### src/rtl/multicycle_control_if.sv
// multicycle_control_if
//   Groups the control unit's datapath/memory-facing signals.
//   master : the control FSM (drives strobes and selects, reads opcode/flags/readies)
//   slave  : the datapath and memories (drive opcode/flags/readies, consume strobes)
//   CNT_WIDTH must match the CNT_WIDTH of the attached multicycle_control.
interface multicycle_control_if #(
  parameter int CNT_WIDTH = 32
);
  logic [6:0]           opcode;
  logic                 branch_taken;
  logic                 imem_ready;
  logic                 dmem_ready;
  logic                 imem_req;
  logic                 dmem_req;
  logic                 dmem_we;
  logic                 ir_write;
  logic                 pc_write;
  logic [1:0]           pc_src;
  logic [1:0]           alu_src_a;
  logic                 alu_src_b;
  logic [1:0]           alu_op;
  logic                 reg_write;
  logic [1:0]           wb_sel;
  logic [2:0]           state;
  logic                 trap;
  logic [1:0]           trap_cause;
  logic [CNT_WIDTH-1:0] cycle_cnt;
  logic [CNT_WIDTH-1:0] instret_cnt;

  modport master (
    input  opcode, branch_taken, imem_ready, dmem_ready,
    output imem_req, dmem_req, dmem_we, ir_write, pc_write, pc_src,
           alu_src_a, alu_src_b, alu_op, reg_write, wb_sel, state,
           trap, trap_cause, cycle_cnt, instret_cnt
  );

  modport slave (
    output opcode, branch_taken, imem_ready, dmem_ready,
    input  imem_req, dmem_req, dmem_we, ir_write, pc_write, pc_src,
           alu_src_a, alu_src_b, alu_op, reg_write, wb_sel, state,
           trap, trap_cause, cycle_cnt, instret_cnt
  );
endinterface

### src/rtl/multicycle_control.sv
// multicycle_control
//   Sequencing FSM for the multi-cycle RV32I core. Steps the shared datapath
//   through FETCH/DECODE/EXECUTE/MEMORY/WRITEBACK, waits on variable-latency
//   instruction/data memories, traps on illegal opcodes or memory timeouts,
//   and keeps cycle / retired-instruction counters.
// Ports:
//   clk  - rising-edge clock
//   rstn - asynchronous active-low reset
//   bus  - multicycle_control_if.master: opcode, branch_taken, imem_ready,
//          dmem_ready in; memory requests, datapath strobes/selects, debug
//          state, trap flag/cause and the two counters out.
module multicycle_control #(
  parameter int MEM_TIMEOUT = 255,
  parameter int CNT_WIDTH   = 32
) (
  input  logic                   clk,
  input  logic                   rstn,
  multicycle_control_if.master   bus
);

  typedef enum logic [2:0] {
    S_FETCH     = 3'd0,
    S_DECODE    = 3'd1,
    S_EXECUTE   = 3'd2,
    S_MEMORY    = 3'd3,
    S_WRITEBACK = 3'd4,
    S_TRAP      = 3'd7
  } state_e;

  localparam logic [15:0] TIMEOUT = 16'(MEM_TIMEOUT);

  localparam logic [6:0] OP_R      = 7'b0110011;
  localparam logic [6:0] OP_I      = 7'b0010011;
  localparam logic [6:0] OP_LOAD   = 7'b0000011;
  localparam logic [6:0] OP_STORE  = 7'b0100011;
  localparam logic [6:0] OP_BRANCH = 7'b1100011;
  localparam logic [6:0] OP_JAL    = 7'b1101111;
  localparam logic [6:0] OP_JALR   = 7'b1100111;
  localparam logic [6:0] OP_LUI    = 7'b0110111;
  localparam logic [6:0] OP_AUIPC  = 7'b0010111;

  state_e               state_q, state_d;
  logic                 trap_q, trap_d;
  logic [1:0]           cause_q, cause_d;
  logic [15:0]          wait_q, wait_d;
  logic [CNT_WIDTH-1:0] cycle_q, cycle_d;
  logic [CNT_WIDTH-1:0] instret_q, instret_d;
  logic                 retire;

  logic is_r, is_i, is_load, is_store, is_branch, is_jal, is_jalr, is_lui, is_auipc;
  logic legal;

  assign is_r      = (bus.opcode == OP_R);
  assign is_i      = (bus.opcode == OP_I);
  assign is_load   = (bus.opcode == OP_LOAD);
  assign is_store  = (bus.opcode == OP_STORE);
  assign is_branch = (bus.opcode == OP_BRANCH);
  assign is_jal    = (bus.opcode == OP_JAL);
  assign is_jalr   = (bus.opcode == OP_JALR);
  assign is_lui    = (bus.opcode == OP_LUI);
  assign is_auipc  = (bus.opcode == OP_AUIPC);
  assign legal     = is_r | is_i | is_load | is_store | is_branch |
                     is_jal | is_jalr | is_lui | is_auipc;

  // Next-state, trap, wait-counter and performance-counter logic
  always_comb begin
    state_d   = state_q;
    trap_d    = trap_q;
    cause_d   = cause_q;
    wait_d    = wait_q;
    retire    = 1'b0;
    unique case (state_q)
      S_FETCH: begin
        // A ready on the limit cycle still wins over the timeout.
        if (bus.imem_ready) begin
          state_d = S_DECODE;
        end else if (wait_q == TIMEOUT) begin
          state_d = S_TRAP;
          trap_d  = 1'b1;
          cause_d = 2'b10;
        end else begin
          wait_d = wait_q + 16'd1;
        end
      end
      S_DECODE: begin
        if (legal) begin
          state_d = S_EXECUTE;
        end else begin
          state_d = S_TRAP;
          trap_d  = 1'b1;
          cause_d = 2'b01;
        end
      end
      S_EXECUTE: begin
        if (is_branch) begin
          state_d = S_FETCH;
          wait_d  = 16'd0;
          retire  = 1'b1;
        end else if (is_load || is_store) begin
          state_d = S_MEMORY;
          wait_d  = 16'd0;
        end else begin
          state_d = S_WRITEBACK;
        end
      end
      S_MEMORY: begin
        if (bus.dmem_ready) begin
          if (is_store) begin
            state_d = S_FETCH;
            wait_d  = 16'd0;
            retire  = 1'b1;
          end else begin
            state_d = S_WRITEBACK;
          end
        end else if (wait_q == TIMEOUT) begin
          state_d = S_TRAP;
          trap_d  = 1'b1;
          cause_d = 2'b11;
        end else begin
          wait_d = wait_q + 16'd1;
        end
      end
      S_WRITEBACK: begin
        state_d = S_FETCH;
        wait_d  = 16'd0;
        retire  = 1'b1;
      end
      S_TRAP: begin
        state_d = S_TRAP;
      end
      default: begin
        state_d = S_FETCH;
        wait_d  = 16'd0;
      end
    endcase
    cycle_d   = (state_q != S_TRAP) ? cycle_q + CNT_WIDTH'(1) : cycle_q;
    instret_d = retire ? instret_q + CNT_WIDTH'(1) : instret_q;
  end

  always_ff @(posedge clk or negedge rstn) begin
    if (!rstn) begin
      state_q   <= S_FETCH;
      trap_q    <= 1'b0;
      cause_q   <= 2'b00;
      wait_q    <= 16'd0;
      cycle_q   <= '0;
      instret_q <= '0;
    end else begin
      state_q   <= state_d;
      trap_q    <= trap_d;
      cause_q   <= cause_d;
      wait_q    <= wait_d;
      cycle_q   <= cycle_d;
      instret_q <= instret_d;
    end
  end

  // Strobe/select decode. Gated by rstn so requests drop the instant reset
  // is asserted, even though the reset state (FETCH) would otherwise request.
  always_comb begin
    bus.imem_req  = 1'b0;
    bus.dmem_req  = 1'b0;
    bus.dmem_we   = 1'b0;
    bus.ir_write  = 1'b0;
    bus.pc_write  = 1'b0;
    bus.pc_src    = 2'b00;
    bus.alu_src_a = 2'b00;
    bus.alu_src_b = 1'b0;
    bus.alu_op    = 2'b00;
    bus.reg_write = 1'b0;
    bus.wb_sel    = 2'b00;
    if (rstn) begin
      unique case (state_q)
        S_FETCH: begin
          bus.imem_req = 1'b1;
          if (bus.imem_ready) begin
            bus.ir_write = 1'b1;
            bus.pc_write = 1'b1;
          end
        end
        S_EXECUTE: begin
          if (is_r) begin
            bus.alu_op = 2'b10;
          end else if (is_i) begin
            bus.alu_src_b = 1'b1;
            bus.alu_op    = 2'b10;
          end else if (is_lui) begin
            bus.alu_src_a = 2'b10;
            bus.alu_src_b = 1'b1;
          end else if (is_auipc) begin
            bus.alu_src_a = 2'b01;
            bus.alu_src_b = 1'b1;
          end else if (is_load || is_store) begin
            bus.alu_src_b = 1'b1;
          end else if (is_branch) begin
            bus.alu_op   = 2'b01;
            bus.pc_write = bus.branch_taken;
            bus.pc_src   = 2'b01;
          end else if (is_jal) begin
            bus.pc_write = 1'b1;
            bus.pc_src   = 2'b01;
          end else if (is_jalr) begin
            bus.pc_write = 1'b1;
            bus.pc_src   = 2'b10;
          end
        end
        S_MEMORY: begin
          bus.dmem_req = 1'b1;
          bus.dmem_we  = is_store;
        end
        S_WRITEBACK: begin
          bus.reg_write = 1'b1;
          if (is_load) begin
            bus.wb_sel = 2'b01;
          end else if (is_jal || is_jalr) begin
            bus.wb_sel = 2'b10;
          end
        end
        default: begin
        end
      endcase
    end
  end

  assign bus.state       = state_q;
  assign bus.trap        = trap_q;
  assign bus.trap_cause  = cause_q;
  assign bus.cycle_cnt   = cycle_q;
  assign bus.instret_cnt = instret_q;

endmodule
### src/flat_wrapper.sv
// flat-port wrapper written by rule: the top's interface ports become plain ports
module multicycle_control_flat 
#(
  parameter int MEM_TIMEOUT = 255,
  parameter int CNT_WIDTH   = 32
)
  (clk, rstn, bus_opcode, bus_branch_taken, bus_imem_ready, bus_dmem_ready, bus_imem_req, bus_dmem_req, bus_dmem_we, bus_ir_write, bus_pc_write, bus_pc_src, bus_alu_src_a, bus_alu_src_b, bus_alu_op, bus_reg_write, bus_wb_sel, bus_state, bus_trap, bus_trap_cause, bus_cycle_cnt, bus_instret_cnt);
  multicycle_control_if #(.CNT_WIDTH(CNT_WIDTH)) bus_i ();
  input  logic clk;
  input  logic rstn;
  input wire logic [$bits(bus_i.opcode)-1:0] bus_opcode;
  input wire logic [$bits(bus_i.branch_taken)-1:0] bus_branch_taken;
  input wire logic [$bits(bus_i.imem_ready)-1:0] bus_imem_ready;
  input wire logic [$bits(bus_i.dmem_ready)-1:0] bus_dmem_ready;
  output wire logic [$bits(bus_i.imem_req)-1:0] bus_imem_req;
  output wire logic [$bits(bus_i.dmem_req)-1:0] bus_dmem_req;
  output wire logic [$bits(bus_i.dmem_we)-1:0] bus_dmem_we;
  output wire logic [$bits(bus_i.ir_write)-1:0] bus_ir_write;
  output wire logic [$bits(bus_i.pc_write)-1:0] bus_pc_write;
  output wire logic [$bits(bus_i.pc_src)-1:0] bus_pc_src;
  output wire logic [$bits(bus_i.alu_src_a)-1:0] bus_alu_src_a;
  output wire logic [$bits(bus_i.alu_src_b)-1:0] bus_alu_src_b;
  output wire logic [$bits(bus_i.alu_op)-1:0] bus_alu_op;
  output wire logic [$bits(bus_i.reg_write)-1:0] bus_reg_write;
  output wire logic [$bits(bus_i.wb_sel)-1:0] bus_wb_sel;
  output wire logic [$bits(bus_i.state)-1:0] bus_state;
  output wire logic [$bits(bus_i.trap)-1:0] bus_trap;
  output wire logic [$bits(bus_i.trap_cause)-1:0] bus_trap_cause;
  output wire logic [$bits(bus_i.cycle_cnt)-1:0] bus_cycle_cnt;
  output wire logic [$bits(bus_i.instret_cnt)-1:0] bus_instret_cnt;
  assign bus_i.opcode = bus_opcode;
  assign bus_i.branch_taken = bus_branch_taken;
  assign bus_i.imem_ready = bus_imem_ready;
  assign bus_i.dmem_ready = bus_dmem_ready;
  assign bus_imem_req = bus_i.imem_req;
  assign bus_dmem_req = bus_i.dmem_req;
  assign bus_dmem_we = bus_i.dmem_we;
  assign bus_ir_write = bus_i.ir_write;
  assign bus_pc_write = bus_i.pc_write;
  assign bus_pc_src = bus_i.pc_src;
  assign bus_alu_src_a = bus_i.alu_src_a;
  assign bus_alu_src_b = bus_i.alu_src_b;
  assign bus_alu_op = bus_i.alu_op;
  assign bus_reg_write = bus_i.reg_write;
  assign bus_wb_sel = bus_i.wb_sel;
  assign bus_state = bus_i.state;
  assign bus_trap = bus_i.trap;
  assign bus_trap_cause = bus_i.trap_cause;
  assign bus_cycle_cnt = bus_i.cycle_cnt;
  assign bus_instret_cnt = bus_i.instret_cnt;
  multicycle_control #(.MEM_TIMEOUT(MEM_TIMEOUT), .CNT_WIDTH(CNT_WIDTH)) u_core (.clk(clk), .rstn(rstn), .bus(bus_i));
endmodule
### config.mk
export PLATFORM = asap7
export DESIGN_NAME = multicycle_control_flat
export DESIGN_NICKNAME = d
export VERILOG_FILES = /design/src/rtl/multicycle_control_if.sv /design/src/rtl/multicycle_control.sv /design/src/flat_wrapper.sv
export SDC_FILE = /design/constraint.sdc
export NUM_CORES = 1
export LEC_CHECK = 0
export BUFFER_PORTS_ARGS = -buffer_cell BUFx2_ASAP7_75t_R
export CAP_MARGIN = 10
export CORE_ASPECT_RATIO = 0.6
export CORE_MARGIN = 2.5
export CORE_UTILIZATION = 61
export CORNER = TC
export DETAILED_ROUTE_END_ITERATION = 8
export PLACE_DENSITY = 0.87
export SETUP_SLACK_MARGIN = 50.0
export SYNTH_ARGS = -nofsm -noshare
export SYNTH_HDL_FRONTEND = slang
export SYNTH_SLANG_ARGS = --single-unit
export TNS_END_PERCENT = 1
### constraint.sdc
# times in ps, capacitances in fF
create_clock -name clk -period 550 [get_ports clk]
set_input_delay 55 -clock clk [delete_from_list [all_inputs] [get_ports clk]]
set_output_delay 55 -clock clk [all_outputs]
set_load 2 [all_outputs]
* Word level (Yosys, flattened, before mapping)
Cells that the tools add are included.
Storage, ports and cells: bits in registers 86, output and inout bits 85, logic and storage cells 135
Cells by class: $add $sub $neg 3, equality and inequality tests 23, muxes and demuxes 86, bitwise operators 9, reductions and logical operators 8
Operator list (number):
- 2-to-1 mux 16 bit | 6
- adder 32 x 1 -> 32 bit, second input constant | 2
- one-hot mux 16 bit (4 select lines) | 1
- 2-to-1 mux 2 bit | 31
- 2-to-1 mux 1 bit | 36
- equality test 7 x 6 -> 1 bit, second input constant | 3
- equality test 7 bit, second input constant | 3
- 2-to-1 mux 3 bit | 7
- adder 16 x 1 -> 16 bit, second input constant | 1
- equality test 16 x 8 -> 1 bit, second input constant | 1
- one-hot mux 3 bit (5 select lines) | 1
- equality test 7 x 5 -> 1 bit, second input constant | 2
- bitwise OR 1 bit | 8
- AND reduction 4 bit | 2
- equality test 7 x 2 -> 1 bit, second input constant | 1
- equality test 3 x 2 -> 1 bit, second input constant | 2
- equality test 3 bit, second input constant | 2
- != test 2 bit, second input constant | 3
- one-hot mux 1 bit (3 select lines) | 2
- one-hot mux 2 bit (3 select lines) | 1
- AND reduction 6 bit | 1
- != test 2 x 1 -> 1 bit, second input constant | 2
- equality test 3 x 1 -> 1 bit, second input constant | 1
- zero test 3 bit | 1
- 8 further kinds | 9

* Longest topological paths before layout
Gate-level depths: netlist (run 1).
depth after elaboration 11, mapped depth 8, gate-level depth less buffers 6

* Worst setup path after synthesis (run 1)
No wires, ideal clock.
path kind in2reg, start input port bus_opcode[2], end register u_core.instret_q[24], in the netlist u_core.bus.instret_cnt[24], arrival 350.5 ps, slack 172.8 ps, cell stages on the path 8, buffers on the path 2, cell sequence BUFx3 NOR2x2 AND4x2 AOI221x1 OR5x1 BUFx3 OR5x1 XNOR2x1
Between the ends: word-level cells in the longest chain between the ends 4, elaborated cells between the ends (all ways) 6, those cells by class eq/ne (2); mux (4)
Ends and longest elaborated chain:
- start, declared | line flat_wrapper.sv:11 | input wire logic [$bits(bus_i.opcode)-1:0] bus_opcode;
- equality test 7 x 6 -> 1 bit | line multicycle_control.sv:56 | assign is_store = (bus.opcode == OP_STORE);
- 2-to-1 mux 1 bit | line multicycle_control.sv:108 | if (is_store) begin
- 2-to-1 mux 1 bit | line multicycle_control.sv:107 | if (bus.dmem_ready) begin
- one-hot mux 1 bit (3 select lines) (*) | line multicycle_control.sv:72 | unique case (state_q)
- end signal, assigned | line multicycle_control.sv:154 | instret_q <= instret_d;
- end, declared | line multicycle_control.sv:47 | logic [CNT_WIDTH-1:0] instret_q, instret_d;
Every way passes the cells marked *; elsewhere a longest branch is shown, timed or not. A chain may end at the register's enable or synchronous reset.

* Worst setup path after layout (run 1)
start register u_core.state_q[1], in the netlist u_core.bus.state[1], end register u_core.cycle_q[28], in the netlist u_core.bus.cycle_cnt[28]
Between the ends: word-level cells in the longest chain between the ends 1
Ends and longest elaborated chain:
- start, declared | line multicycle_control.sv:42 | state_e state_q, state_d;
- start signal, assigned | line multicycle_control.sv:149 | state_q <= state_d;
- != test 3 bit | line multicycle_control.sv:136 | cycle_d = (state_q != S_TRAP) ? cycle_q + CNT_WIDTH'(1) : cycle_q;
- end signal, assigned | line multicycle_control.sv:153 | cycle_q <= cycle_d;
- end, declared | line multicycle_control.sv:46 | logic [CNT_WIDTH-1:0] cycle_q, cycle_d;
Every way passes these cells.

==> qor.tcl, run 1 <==
set qor(run_status) {finished clean}
set qor(critical_path.cell_chain) {NOR3x2, OR5x1, OR5x1, OR5x1, OR3x1, XNOR2x2}
set qor(synth_largest_area_cell) {DFFASRHQNx1}
set qor(leakage_nw) 68.9
set qor(htree_num_levels) 3
set qor(criticalPathCategory) {reg -> reg}
set qor(final-instance-count-excl-fill) 711
set qor(netlist_area_um2) 68.9
set qor(max-vdd-ir-drop_mv) 1.37
set qor(detail_route.wl_per_cell_um) 2.03
set qor(synth_seq_area_share_pct) 47.3
set qor(tritoncts.num_buffers) 9
set qor(critical_path_buf_inv_count) 0
set qor(floorplan.die_area_um2) 248
set qor(clock_tree_from_tritoncts) {built}
set qor(final.min_clock_period_ps) 430
set qor(pin_count_of_the_biggest_net_entering_global_routing) 61
set qor(route.detailed.drc) 0
set qor(timing.rr.start) {u_core.bus.state[1]$_DFF_PN0_}
set qor(fillers) 554
set qor(slew_violations) 0
set qor(cp_data_required_time_ps) 600
set qor(worst-r2r-cell-count) 6
set qor(vias_per_cell) 6.81
set qor(dr.first_iter.drc_count) 170
set qor(ant_nets) 0
set qor(worst-path-stages) 6
set qor(start_kind) {register}
set qor(worstHoldPathType) {in -> async}
set qor(final.setup_skew_ps) 5.74
set qor(timing.critical_path.mode_cell) {OR5x1}
set qor(totalWireLength_um) 1440
set qor(postSynthAreaPerCell_um2) 0.148
set qor(critPathTopFamily) {simple AND/OR/NAND/NOR gates}
set qor(path_clk_slew_ps) 29
set qor(grt_pass1_wl_um) 2250
set qor(post-synth-top-area-fraction_pct) 47.3
set qor(grt_util_all_layers_pct) 6.95
set qor(timing.final.crit_share_pct) 78.2
set qor(floorplan.initialDensity_pct) 64.4
set qor(max-slew-margin-rel_pct) 39.1
set qor(num_vias) 4844
set qor(yosysUniqueCellTypes) 32
set qor(cp_max_fo) 10
set qor(worst_setup_path_end_kind) {register}
set qor(grt_setup_unrepaired) {false}
set qor(finalSetupViolCount) 0
set qor(routabilityCongestion) 0.607
set qor(grt_pass1_vias) 4388
set qor(drv.max_cap_violation_count) 0
set qor(io_buffer_count) 96
set qor(reg2reg_to) {u_core.bus.cycle_cnt[28]$_DFFE_PN0P_}
set qor(insertedDiodeCount) 0
set qor(cts_setup_buffers) 0
set qor(synth_seq_cells) 86
set qor(post_synth_main_area_contributors) {DFFASRHQNx1, XNOR2x2, INVx1}
set qor(timing.critical_path.slowest_stage_cell) {DFFASRHQNx1}
set qor(clock.fmax_mhz) 2330
set qor(final_layout_size_suffix_gt1_share_pct) 33.8
set qor(place.detailed.instances) 694
set qor(overflow) 0
set qor(detailed_place_hpwl_um) 1160
set qor(async_flop_share_pct) 100
set qor(power-per-cell-area_nw_per_um2) 2940
set qor(cts.root.buffer_cell) {BUFx4}
set qor(cts.repair.resized) 0
set qor(finalNetCount) 660
set qor(setup_slack_on_the_worst_flop_to_flop_path_ps) 120
set qor(worstSkewPairLatency_ps) 66
set qor(mapped_cells) 464
set qor(hold_viol_final) 0
set qor(dominantRegCellSynth) {DFFASRHQNx1}
set qor(flow.area_growth_from_synthesis_pct) 19.2
set qor(core-area_um2) 107
set qor(max_slew.worst_pin.slew_ps) 195
set qor(floorplan.io_pins) 97
set qor(yosys_warnings) 1
set qor(fin_tns_setup_ps) 0
set qor(numClockSinks) 86
set qor(worst_path_largest_cell_delay_ps) 99
set qor(first_pass_iters) 3
set qor(width_of_the_chip_um) 18.7
set qor(core.rowCount) 29
set qor(worst-endpoint-arrival_ps) 480
set qor(crit_path_start) {u_core.bus.state[1]$_DFF_PN0_}
set qor(cts.path.max_buffers) 2
set qor(floorplan.die.height_um) 13.2
==> kinds of logic (layout without fill, tap and decap cells) <==
family | Yosys count | after routing | synth area share, %
XOR/XNOR | 56 | 56 | 13.2
flip-flops | 86 | 86 | 47.3
buffers and inverters | 97 | 201 | 7.11
AO/OA/AOI/OAI | 53 | 53 | 8.51
AND/OR/NAND/NOR | 171 | 171 | 23.8
other | 1 | 86 | 0.0635
==> flip-flops by register name (all words and copies together) (netlist names) <==
| register | count |
|---|---|
| u_core.bus.cycle_cnt | 32 |
| u_core.bus.instret_cnt | 32 |
| u_core.wait_q | 16 |
| u_core.bus.state | 3 |
| u_core.bus.trap_cause | 2 |
| u_core.bus.trap | 1 |
==> synthesized netlist by cell type (2+ instances only) <==
master       number
DFFASRHQNx1      86
INVx1            83
XNOR2x2          47
OR3x1            36
OR4x1            25
NOR2x1           21
AND2x2           20
OR2x2            19
OAI21x1          16
OR5x1            12
AND3x1           11
AND4x1           11
AO21x1           11
OA21x2           10
AOI21x1           9
XNOR2x1           9
NAND2x1           8
BUFx3             4
OA211x2           4
AND5x1            3
BUFx2             3
INVx2             3
BUFx4f            2
BUFx6f            2
NOR3x1            2
==> cell type report <==
type | count | area [µm²] | area share [%]
Tap cell | 58 | 1.69 | 2.06
Clock buffer | 9 | 0.919 | 1.12
Inverter | 86 | 3.81 | 4.64
Sequential cell | 86 | 32.6 | 39.7
Tie cell | 86 | 3.76 | 4.58
Timing Repair Buffer | 99 | 7.26 | 8.85
Multi-Input combinational cell | 280 | 31.3 | 38.2
Clock inverter | 7 | 0.714 | 0.870
==> repair_timing <==
action	4_1_cts	5_1_grt
setup endpoints to repair	0	0
hold endpoints to repair	22	0
hold buffers	1	0
==> worst max-delay path by stage <==
stage,to,slack [ps]
finish,u_core.bus.cycle_cnt[28]$_DFFE_PN0P_,120
detailed placement,u_core.bus.cycle_cnt[31]$_DFFE_PN0P_,120
global placement,u_core.bus.cycle_cnt[31]$_DFFE_PN0P_,128
global route,u_core.bus.cycle_cnt[30]$_DFFE_PN0P_,111
floorplan,u_core.bus.instret_cnt[24]$_DFFE_PN0P_,173
CTS,u_core.bus.cycle_cnt[30]$_DFFE_PN0P_,118
==> layout by cell type (no fill, tap or decap), drive strengths merged, types with 16 or more instances in the layout <==
| master | synthesis | layout |
|---|---|---|
| BUF | 11 | 108 |
| DFFASRHQN | 86 | 86 |
| OR2 | 19 | 19 |
| XNOR2 | 56 | 56 |
| TIEHI | 1 | 86 |
| OAI21 | 16 | 16 |
| OR3 | 36 | 36 |
| AND2 | 20 | 20 |
| INV | 86 | 93 |
| NOR2 | 22 | 22 |
| OR4 | 25 | 25 |
==> metal layers <==
| metal | vias up | routed length (µm) | GRT usage, % |
|---|---|---|---|
| M7 | - | 0 | 0 |
| M5 | 2 | 58 | 1.81 |
| M2 | 2616 | 505 | 15.2 |
| M4 | 83 | 204 | 3.99 |
| M1 | 1796 | - | - |
| M3 | 347 | 674 | 13.1 |
| M6 | 0 | 0 | 0 |
==> where the power goes <==
group	switching (mW)	internal (mW)
registers	0.000317	0.117
logic	0.0120	0.00325
clock network	0.0706	0.0373
==> metrics by stage <==
| stage | area (µm²) | setup WS (ps) | power (mW) | hold WS (ps) | utilization (%) |
|---|---|---|---|---|---|
| CTS | 82.1 | 118 | 0.241 | 13.8 | 76.7 |
| floorplan | 72.6 | 173 | 0.131 | 33.8 | - |
| global route | 82.1 | 111 | 0.248 | 15.2 | 76.7 |
| detailed placement | 80.4 | 120 | 0.137 | 57.9 | 75.1 |
| global placement | 80.4 | 128 | 0.137 | 56.3 | 75.1 |
| finish | 82.1 | 120 | 0.241 | 13.1 | 76.7 |
(Power assumes the default switching activity.)
==> run 2: changes to the inputs <==
CORE_UTILIZATION = 57   (was 61)
PLACE_DENSITY = 0.82   (was 0.87)
clock period = 420 ps   (was 550 ps; I/O delays follow)
==> qor.tcl, run 2 (same netlist as run 1, synthesis figures left out) <==
set qor(width_of_the_chip_um) 19.2
set qor(worstHoldPathType) {in -> async}
set qor(final.setup_skew_ps) 5.36
set qor(max-slew-margin-rel_pct) 35.8
set qor(finalSetupViolCount) 0
set qor(cp_max_fo) 7
set qor(worst-path-stages) 6
set qor(detailroute.wirelength.m4_um) 227
set qor(detailed_place_hpwl_um) 1220
set qor(timing.critical_path.slowest_stage_cell) {DFFASRHQNx1}
set qor(num_vias) 4949
set qor(floorplan.initialDensity_pct) 60.1
set qor(flow.area_growth_from_synthesis_pct) 21.6
set qor(timing.final.crit_share_pct) 87.7
set qor(fin_tns_setup_ps) 0
set qor(criticalPathCategory) {reg -> reg}
set qor(grt_setup_unrepaired) {true}
set qor(htree_num_levels) 3
set qor(fillers) 602
set qor(critPathTopFamily) {simple AND/OR/NAND/NOR gates}
set qor(clock_tree_from_tritoncts) {built}
set qor(critical_path_buf_inv_count) 0
set qor(routed-wl-m3_um) 724
set qor(cp_data_required_time_ps) 465
set qor(ant_nets) 0
set qor(max_slew.worst_pin.slew_ps) 205
set qor(critical_path.cell_chain) {NOR3x2, OR5x1, OR5x1, OR5x2, OR4x1, XNOR2x1}
set qor(worst-endpoint-arrival_ps) 413
set qor(timing.rr.start) {u_core.bus.state[0]$_DFF_PN0_}
set qor(run_status) {finished clean}
set qor(reg2reg_to) {u_core.bus.cycle_cnt[31]$_DFFE_PN0P_}
set qor(report.power.total_mw) 0.341
set qor(start_kind) {register}
set qor(insertedDiodeCount) 0
set qor(timing.critical_path.mode_cell) {OR5x1}
set qor(setup_slack_on_the_worst_flop_to_flop_path_ps) 52
set qor(cts.path.max_buffers) 2
set qor(core-area_um2) 115
set qor(final.min_clock_period_ps) 368
set qor(numClockSinks) 86
set qor(detail_route.wl_per_cell_um) 2.10
set qor(floorplan.die.height_um) 13.5
set qor(worst-r2r-cell-count) 6
set qor(grt_util_all_layers_pct) 7.10
set qor(io_buffer_count) 96
set qor(hold_viol_final) 0
set qor(floorplan.die_area_um2) 259
set qor(route.detailed.drc) 0
set qor(final_layout_size_suffix_gt1_share_pct) 35.2
set qor(first_pass_iters) 4
set qor(worstSkewPairLatency_ps) 64
set qor(dr.first_iter.drc_count) 160
set qor(worst_path_largest_cell_delay_ps) 76
set qor(mostFrequentLayoutCell) {BUFx2}
set qor(pin_count_of_the_biggest_net_entering_global_routing) 65
set qor(vias_per_cell) 6.84
set qor(totalWireLength_um) 1520
set qor(core.rowCount) 30
set qor(routabilityCongestion) 0.575
set qor(grt_pass1_wl_um) 2380
set qor(floorplan.io_pins) 97
set qor(final-instance-count-excl-fill) 724
set qor(path_clk_slew_ps) 26
set qor(leakage_nw) 72.7
set qor(cts.root.buffer_cell) {BUFx4}
set qor(worst_setup_path_end_kind) {register}
set qor(slew_violations) 0
set qor(drv.max_cap_violation_count) 0
set qor(finalNetCount) 672
set qor(place.detailed.instances) 701
set qor(overflow) 0
set qor(power-per-cell-area_nw_per_um2) 4070
set qor(tritoncts.num_buffers) 9
set qor(max-vdd-ir-drop_mv) 1.78
set qor(grt_pass1_vias) 4585
set qor(clock.fmax_mhz) 2720
set qor(layout.cells.most_common_list) {BUFx2, DFFASRHQNx1, TIEHIx1}
set qor(m2_length_um) 504
run 2: changes by cell type in the layout (fill, tap and decap cells not counted), moves of 2 or more:
| cell | before | now |
|---|---|---|
| INVx6 | 3 | 0 |
| INVx4 | 3 | 0 |
| BUFx10 | 0 | 4 |
| BUFx3 | 3 | 12 |
| BUFx6f | 0 | 2 |
run 2: metal layers:
metal	vias to the layer above	GRT usage, %	part of all wire [%]
M7	-	0	0
M6	0	0	0
M5	0	1.71	4.1
M4	83	3.79	15
M3	387	14.0	48
M2	2660	15.2	33
M1	1819	-	-
run 2: worst max-delay path by stage:
stage	to	start
after floorplan	u_core.bus.cycle_cnt[31]$_DFFE_PN0P_	u_core.bus.state[2]$_DFF_PN0_
after detailed placement	u_core.bus.cycle_cnt[31]$_DFFE_PN0P_	u_core.bus.cycle_cnt[4]$_DFFE_PN0P_
final	u_core.bus.cycle_cnt[31]$_DFFE_PN0P_	u_core.bus.state[0]$_DFF_PN0_
after global routing	u_core.bus.cycle_cnt[31]$_DFFE_PN0P_	u_core.bus.state[0]$_DFF_PN0_
after CTS	bus_alu_src_a[1]	u_core.bus.state[0]$_DFF_PN0_
after global placement	u_core.bus.cycle_cnt[31]$_DFFE_PN0P_	u_core.bus.cycle_cnt[4]$_DFFE_PN0P_
run 2: layout make-up:
class	instances	area [µm²]	share of cell area, %
Tap cell	60	1.75	2.09
Tie cell	86	3.76	4.49
Clock inverter	1	0.0729	0.0870
Inverter	86	3.81	4.54
Multi-Input combinational cell	280	31.4	37.5
Sequential cell	86	32.6	38.9
Clock buffer	14	1.91	2.28
Timing Repair Buffer	111	8.46	10.1
run 2: through the flow:
| stage | setup WS (ps) | utilization (%) | instance area [µm²] | hold WS [ps] |
|---|---|---|---|---|
| finish | 51.7 | 73.1 | 83.8 | 1.17 |
| global placement | 30.3 | 70.6 | 80.9 | 55.9 |
| floorplan | 44.6 | - | 72.6 | 20.8 |
| CTS | 54.5 | 72.9 | 83.6 | 0.540 |
| global route | 43.6 | 73.1 | 83.8 | 1.65 |
| detailed placement | 21.1 | 70.6 | 80.9 | 55.7 |
run 2: power breakdown:
part | internal (mW) | switching (mW)
sequential | 0.154 | 0.000435
combinational | 0.00426 | 0.0160
clock | 0.0872 | 0.0787
run 2: timing repair:
| action | 4_1_cts | 5_1_grt |
|---|---|---|
| setup buffers | 7 | 0 |
| cloned | 0 | 0 |
| hold buffers | 1 | 0 |
| endpoints found under the setup margin | 8 | 16 |
| pin swaps | 3 | 1 |
| endpoints found under the hold margin | 22 | 0 |
| resized for setup | 1 | 4 |
==> run 3: changes to the inputs <==
GPL_TIMING_DRIVEN = 0   (was default)
RECOVER_POWER = 50   (was default)
==> qor.tcl, run 3 (same netlist as run 1, synthesis figures left out) <==
set qor(final_layout_size_suffix_gt1_share_pct) 35.7
set qor(tritoncts.num_buffers) 9
set qor(cp_data_required_time_ps) 469
set qor(max_slew.worst_pin.slew_ps) 215
set qor(worst_setup_path_end_kind) {register}
set qor(final-instance-count-excl-fill) 733
set qor(final.min_clock_period_ps) 373
set qor(hold_viol_final) 0
set qor(start_kind) {register}
set qor(vias_per_cell) 6.71
set qor(max-vdd-ir-drop_mv) 2.01
set qor(final_cell_area_um2) 84.2
set qor(insertedDiodeCount) 0
set qor(detailed_place_hpwl_um) 1190
set qor(detailroute.wirelength.m4_um) 220
set qor(num_vias) 4916
set qor(final.setup_skew_ps) 4.38
set qor(dr.first_iter.drc_count) 88
set qor(cts.path.max_buffers) 2
set qor(clock_tree_from_tritoncts) {built}
set qor(grt_pass1_vias) 4549
set qor(worst-r2r-cell-count) 8
set qor(layout.cells.most_common_list) {BUFx2, DFFASRHQNx1, TIEHIx1}
set qor(width_of_the_chip_um) 19.2
set qor(m2_length_um) 513
set qor(grt_setup_unrepaired) {false}
set qor(cp_max_fo) 8
set qor(slew_violations) 0
set qor(htree_num_levels) 3
set qor(route.detailed.drc) 0
set qor(worst-endpoint-arrival_ps) 421
set qor(criticalPathCategory) {reg -> reg}
set qor(timing.final.crit_share_pct) 88.7
set qor(mostFrequentLayoutCell) {BUFx2}
set qor(finalSetupViolCount) 0
set qor(io_buffer_count) 94
set qor(core.rowCount) 30
set qor(max-slew-margin-rel_pct) 32.8
set qor(ant_nets) 0
set qor(grt_util_all_layers_pct) 6.89
set qor(routabilityCongestion) 0.582
set qor(floorplan.die_area_um2) 259
set qor(floorplan.die.height_um) 13.5
set qor(worstSkewPairLatency_ps) 65
set qor(cts.root.buffer_cell) {BUFx4}
set qor(worstHoldPathType) {in -> async}
set qor(pin_count_of_the_biggest_net_entering_global_routing) 47
set qor(finalNetCount) 680
set qor(clock.fmax_mhz) 2680
set qor(run_status) {finished clean}
set qor(numClockSinks) 86
set qor(overflow) 0
set qor(core-area_um2) 115
set qor(place.detailed.instances) 705
set qor(totalWireLength_um) 1490
set qor(flow.area_growth_from_synthesis_pct) 22.3
set qor(first_pass_iters) 2
set qor(leakage_nw) 73.9
set qor(routed-wl-m3_um) 699
set qor(detail_route.wl_per_cell_um) 2.03
set qor(detailed_place.area_um2) 82.0
set qor(path_clk_slew_ps) 27
set qor(floorplan.io_pins) 97
set qor(grt_pass1_wl_um) 2320
set qor(hold_ws_ps) 24.1
set qor(power-per-cell-area_nw_per_um2) 3900
set qor(fin_tns_setup_ps) 0
set qor(floorplan.initialDensity_pct) 60.1
set qor(drv.max_cap_violation_count) 0
==> run 3: changes by cell type in the layout (fill, tap and decap cells not counted) <==
cell    previous run  this run
BUFx10             4         2
BUFx2             96       102
BUFx3             12        10
BUFx6f             2         6
BUFx8              1         0
INVx3              1         0
INVx4              0         2
INVx5              0         3
NOR2x1            20        21
NOR2x2             2         1
NOR3x1             2         3
NOR3x2             1         0
OR5x1             11        12
OR5x2              1         0
==> run 3: layer usage <==
layer / up-vias / track usage (%) / share of wire [%]
M1: 1836 / - / -
M3: 339 / 13.2 / 47
M4: 71 / 4.26 / 15
M7: - / 0 / 0
M2: 2670 / 14.9 / 34
M6: 0 / 0 / 0
M5: 0 / 1.34 / 3.6
==> run 3: stage by stage <==
| stage | setup slack [ps] | utilization [%] | power, mW |
|---|---|---|---|
| finish | 47.4 | 73.5 | 0.328 |
| global route | 38.2 | 73.5 | 0.338 |
| CTS | 34.0 | 73.5 | 0.332 |
| detailed placement | 16.0 | 71.6 | 0.182 |
| global placement | 18.5 | 70.9 | 0.179 |
| floorplan | 44.6 | - | 0.171 |
==> run 3: final cells by class <==
class	instances	area [µm²]
clock inverter	5	0.481
fill	595	30.4
multi-input combinational	280	31.2
tie	86	3.76
timing repair buffer	108	8.19
clock buffer	11	1.33
sequential	86	32.6
inverter	86	3.81
buffer	11	1.11
tap	60	1.75
==> run 3: worst max-delay path, stage by stage (launching register included) <==
cell	delay, ps
DFFASRHQNx1	58
BUFx2	24
NOR3x1	28
OR5x1	56
OR5x1	50
OR5x1	53
BUFx6f	24
OR3x1	31
XNOR2x2	30
==> run 3: what timing repair did <==
| item | in CTS | in global routing |
|---|---|---|
| endpoints found under the setup margin | 22 | 10 |
| hold buffers | 2 | 0 |
| resized for setup | 0 | 1 |
| endpoints found under the hold margin | 13 | 0 |
| pin swaps | 1 | 5 |
| setup buffers | 3 | 7 |
==> run 3: final timing paths <==
check	slack, ps	to	from
hold reg to reg	57	u_core.bus.trap$_DFFE_PN0P_	u_core.bus.trap$_DFFE_PN0P_
max in group asynchronous	308	u_core.bus.trap_cause[1]$_DFFE_PN0P_	rstn
hold / removal	24	u_core.wait_q[5]$_DFFE_PN0P_	rstn
setup reg to reg	47	u_core.bus.cycle_cnt[30]$_DFFE_PN0P_	u_core.bus.state[1]$_DFF_PN0_
setup / recovery	47	u_core.bus.cycle_cnt[30]$_DFFE_PN0P_	u_core.bus.state[1]$_DFF_PN0_
min in group clk	36	u_core.wait_q[8]$_DFFE_PN0P_	bus_imem_ready
==> run 3: report_power, final <==
group	total (mW)	switching [mW]	leakage, nW	internal [mW]
Clock	0.153	0.0879	2.28	0.0653
Combinational	0.0206	0.0160	57.7	0.00456
Sequential	0.154	0.000444	13.9	0.154
Total	0.328	0.104	73.9	0.224
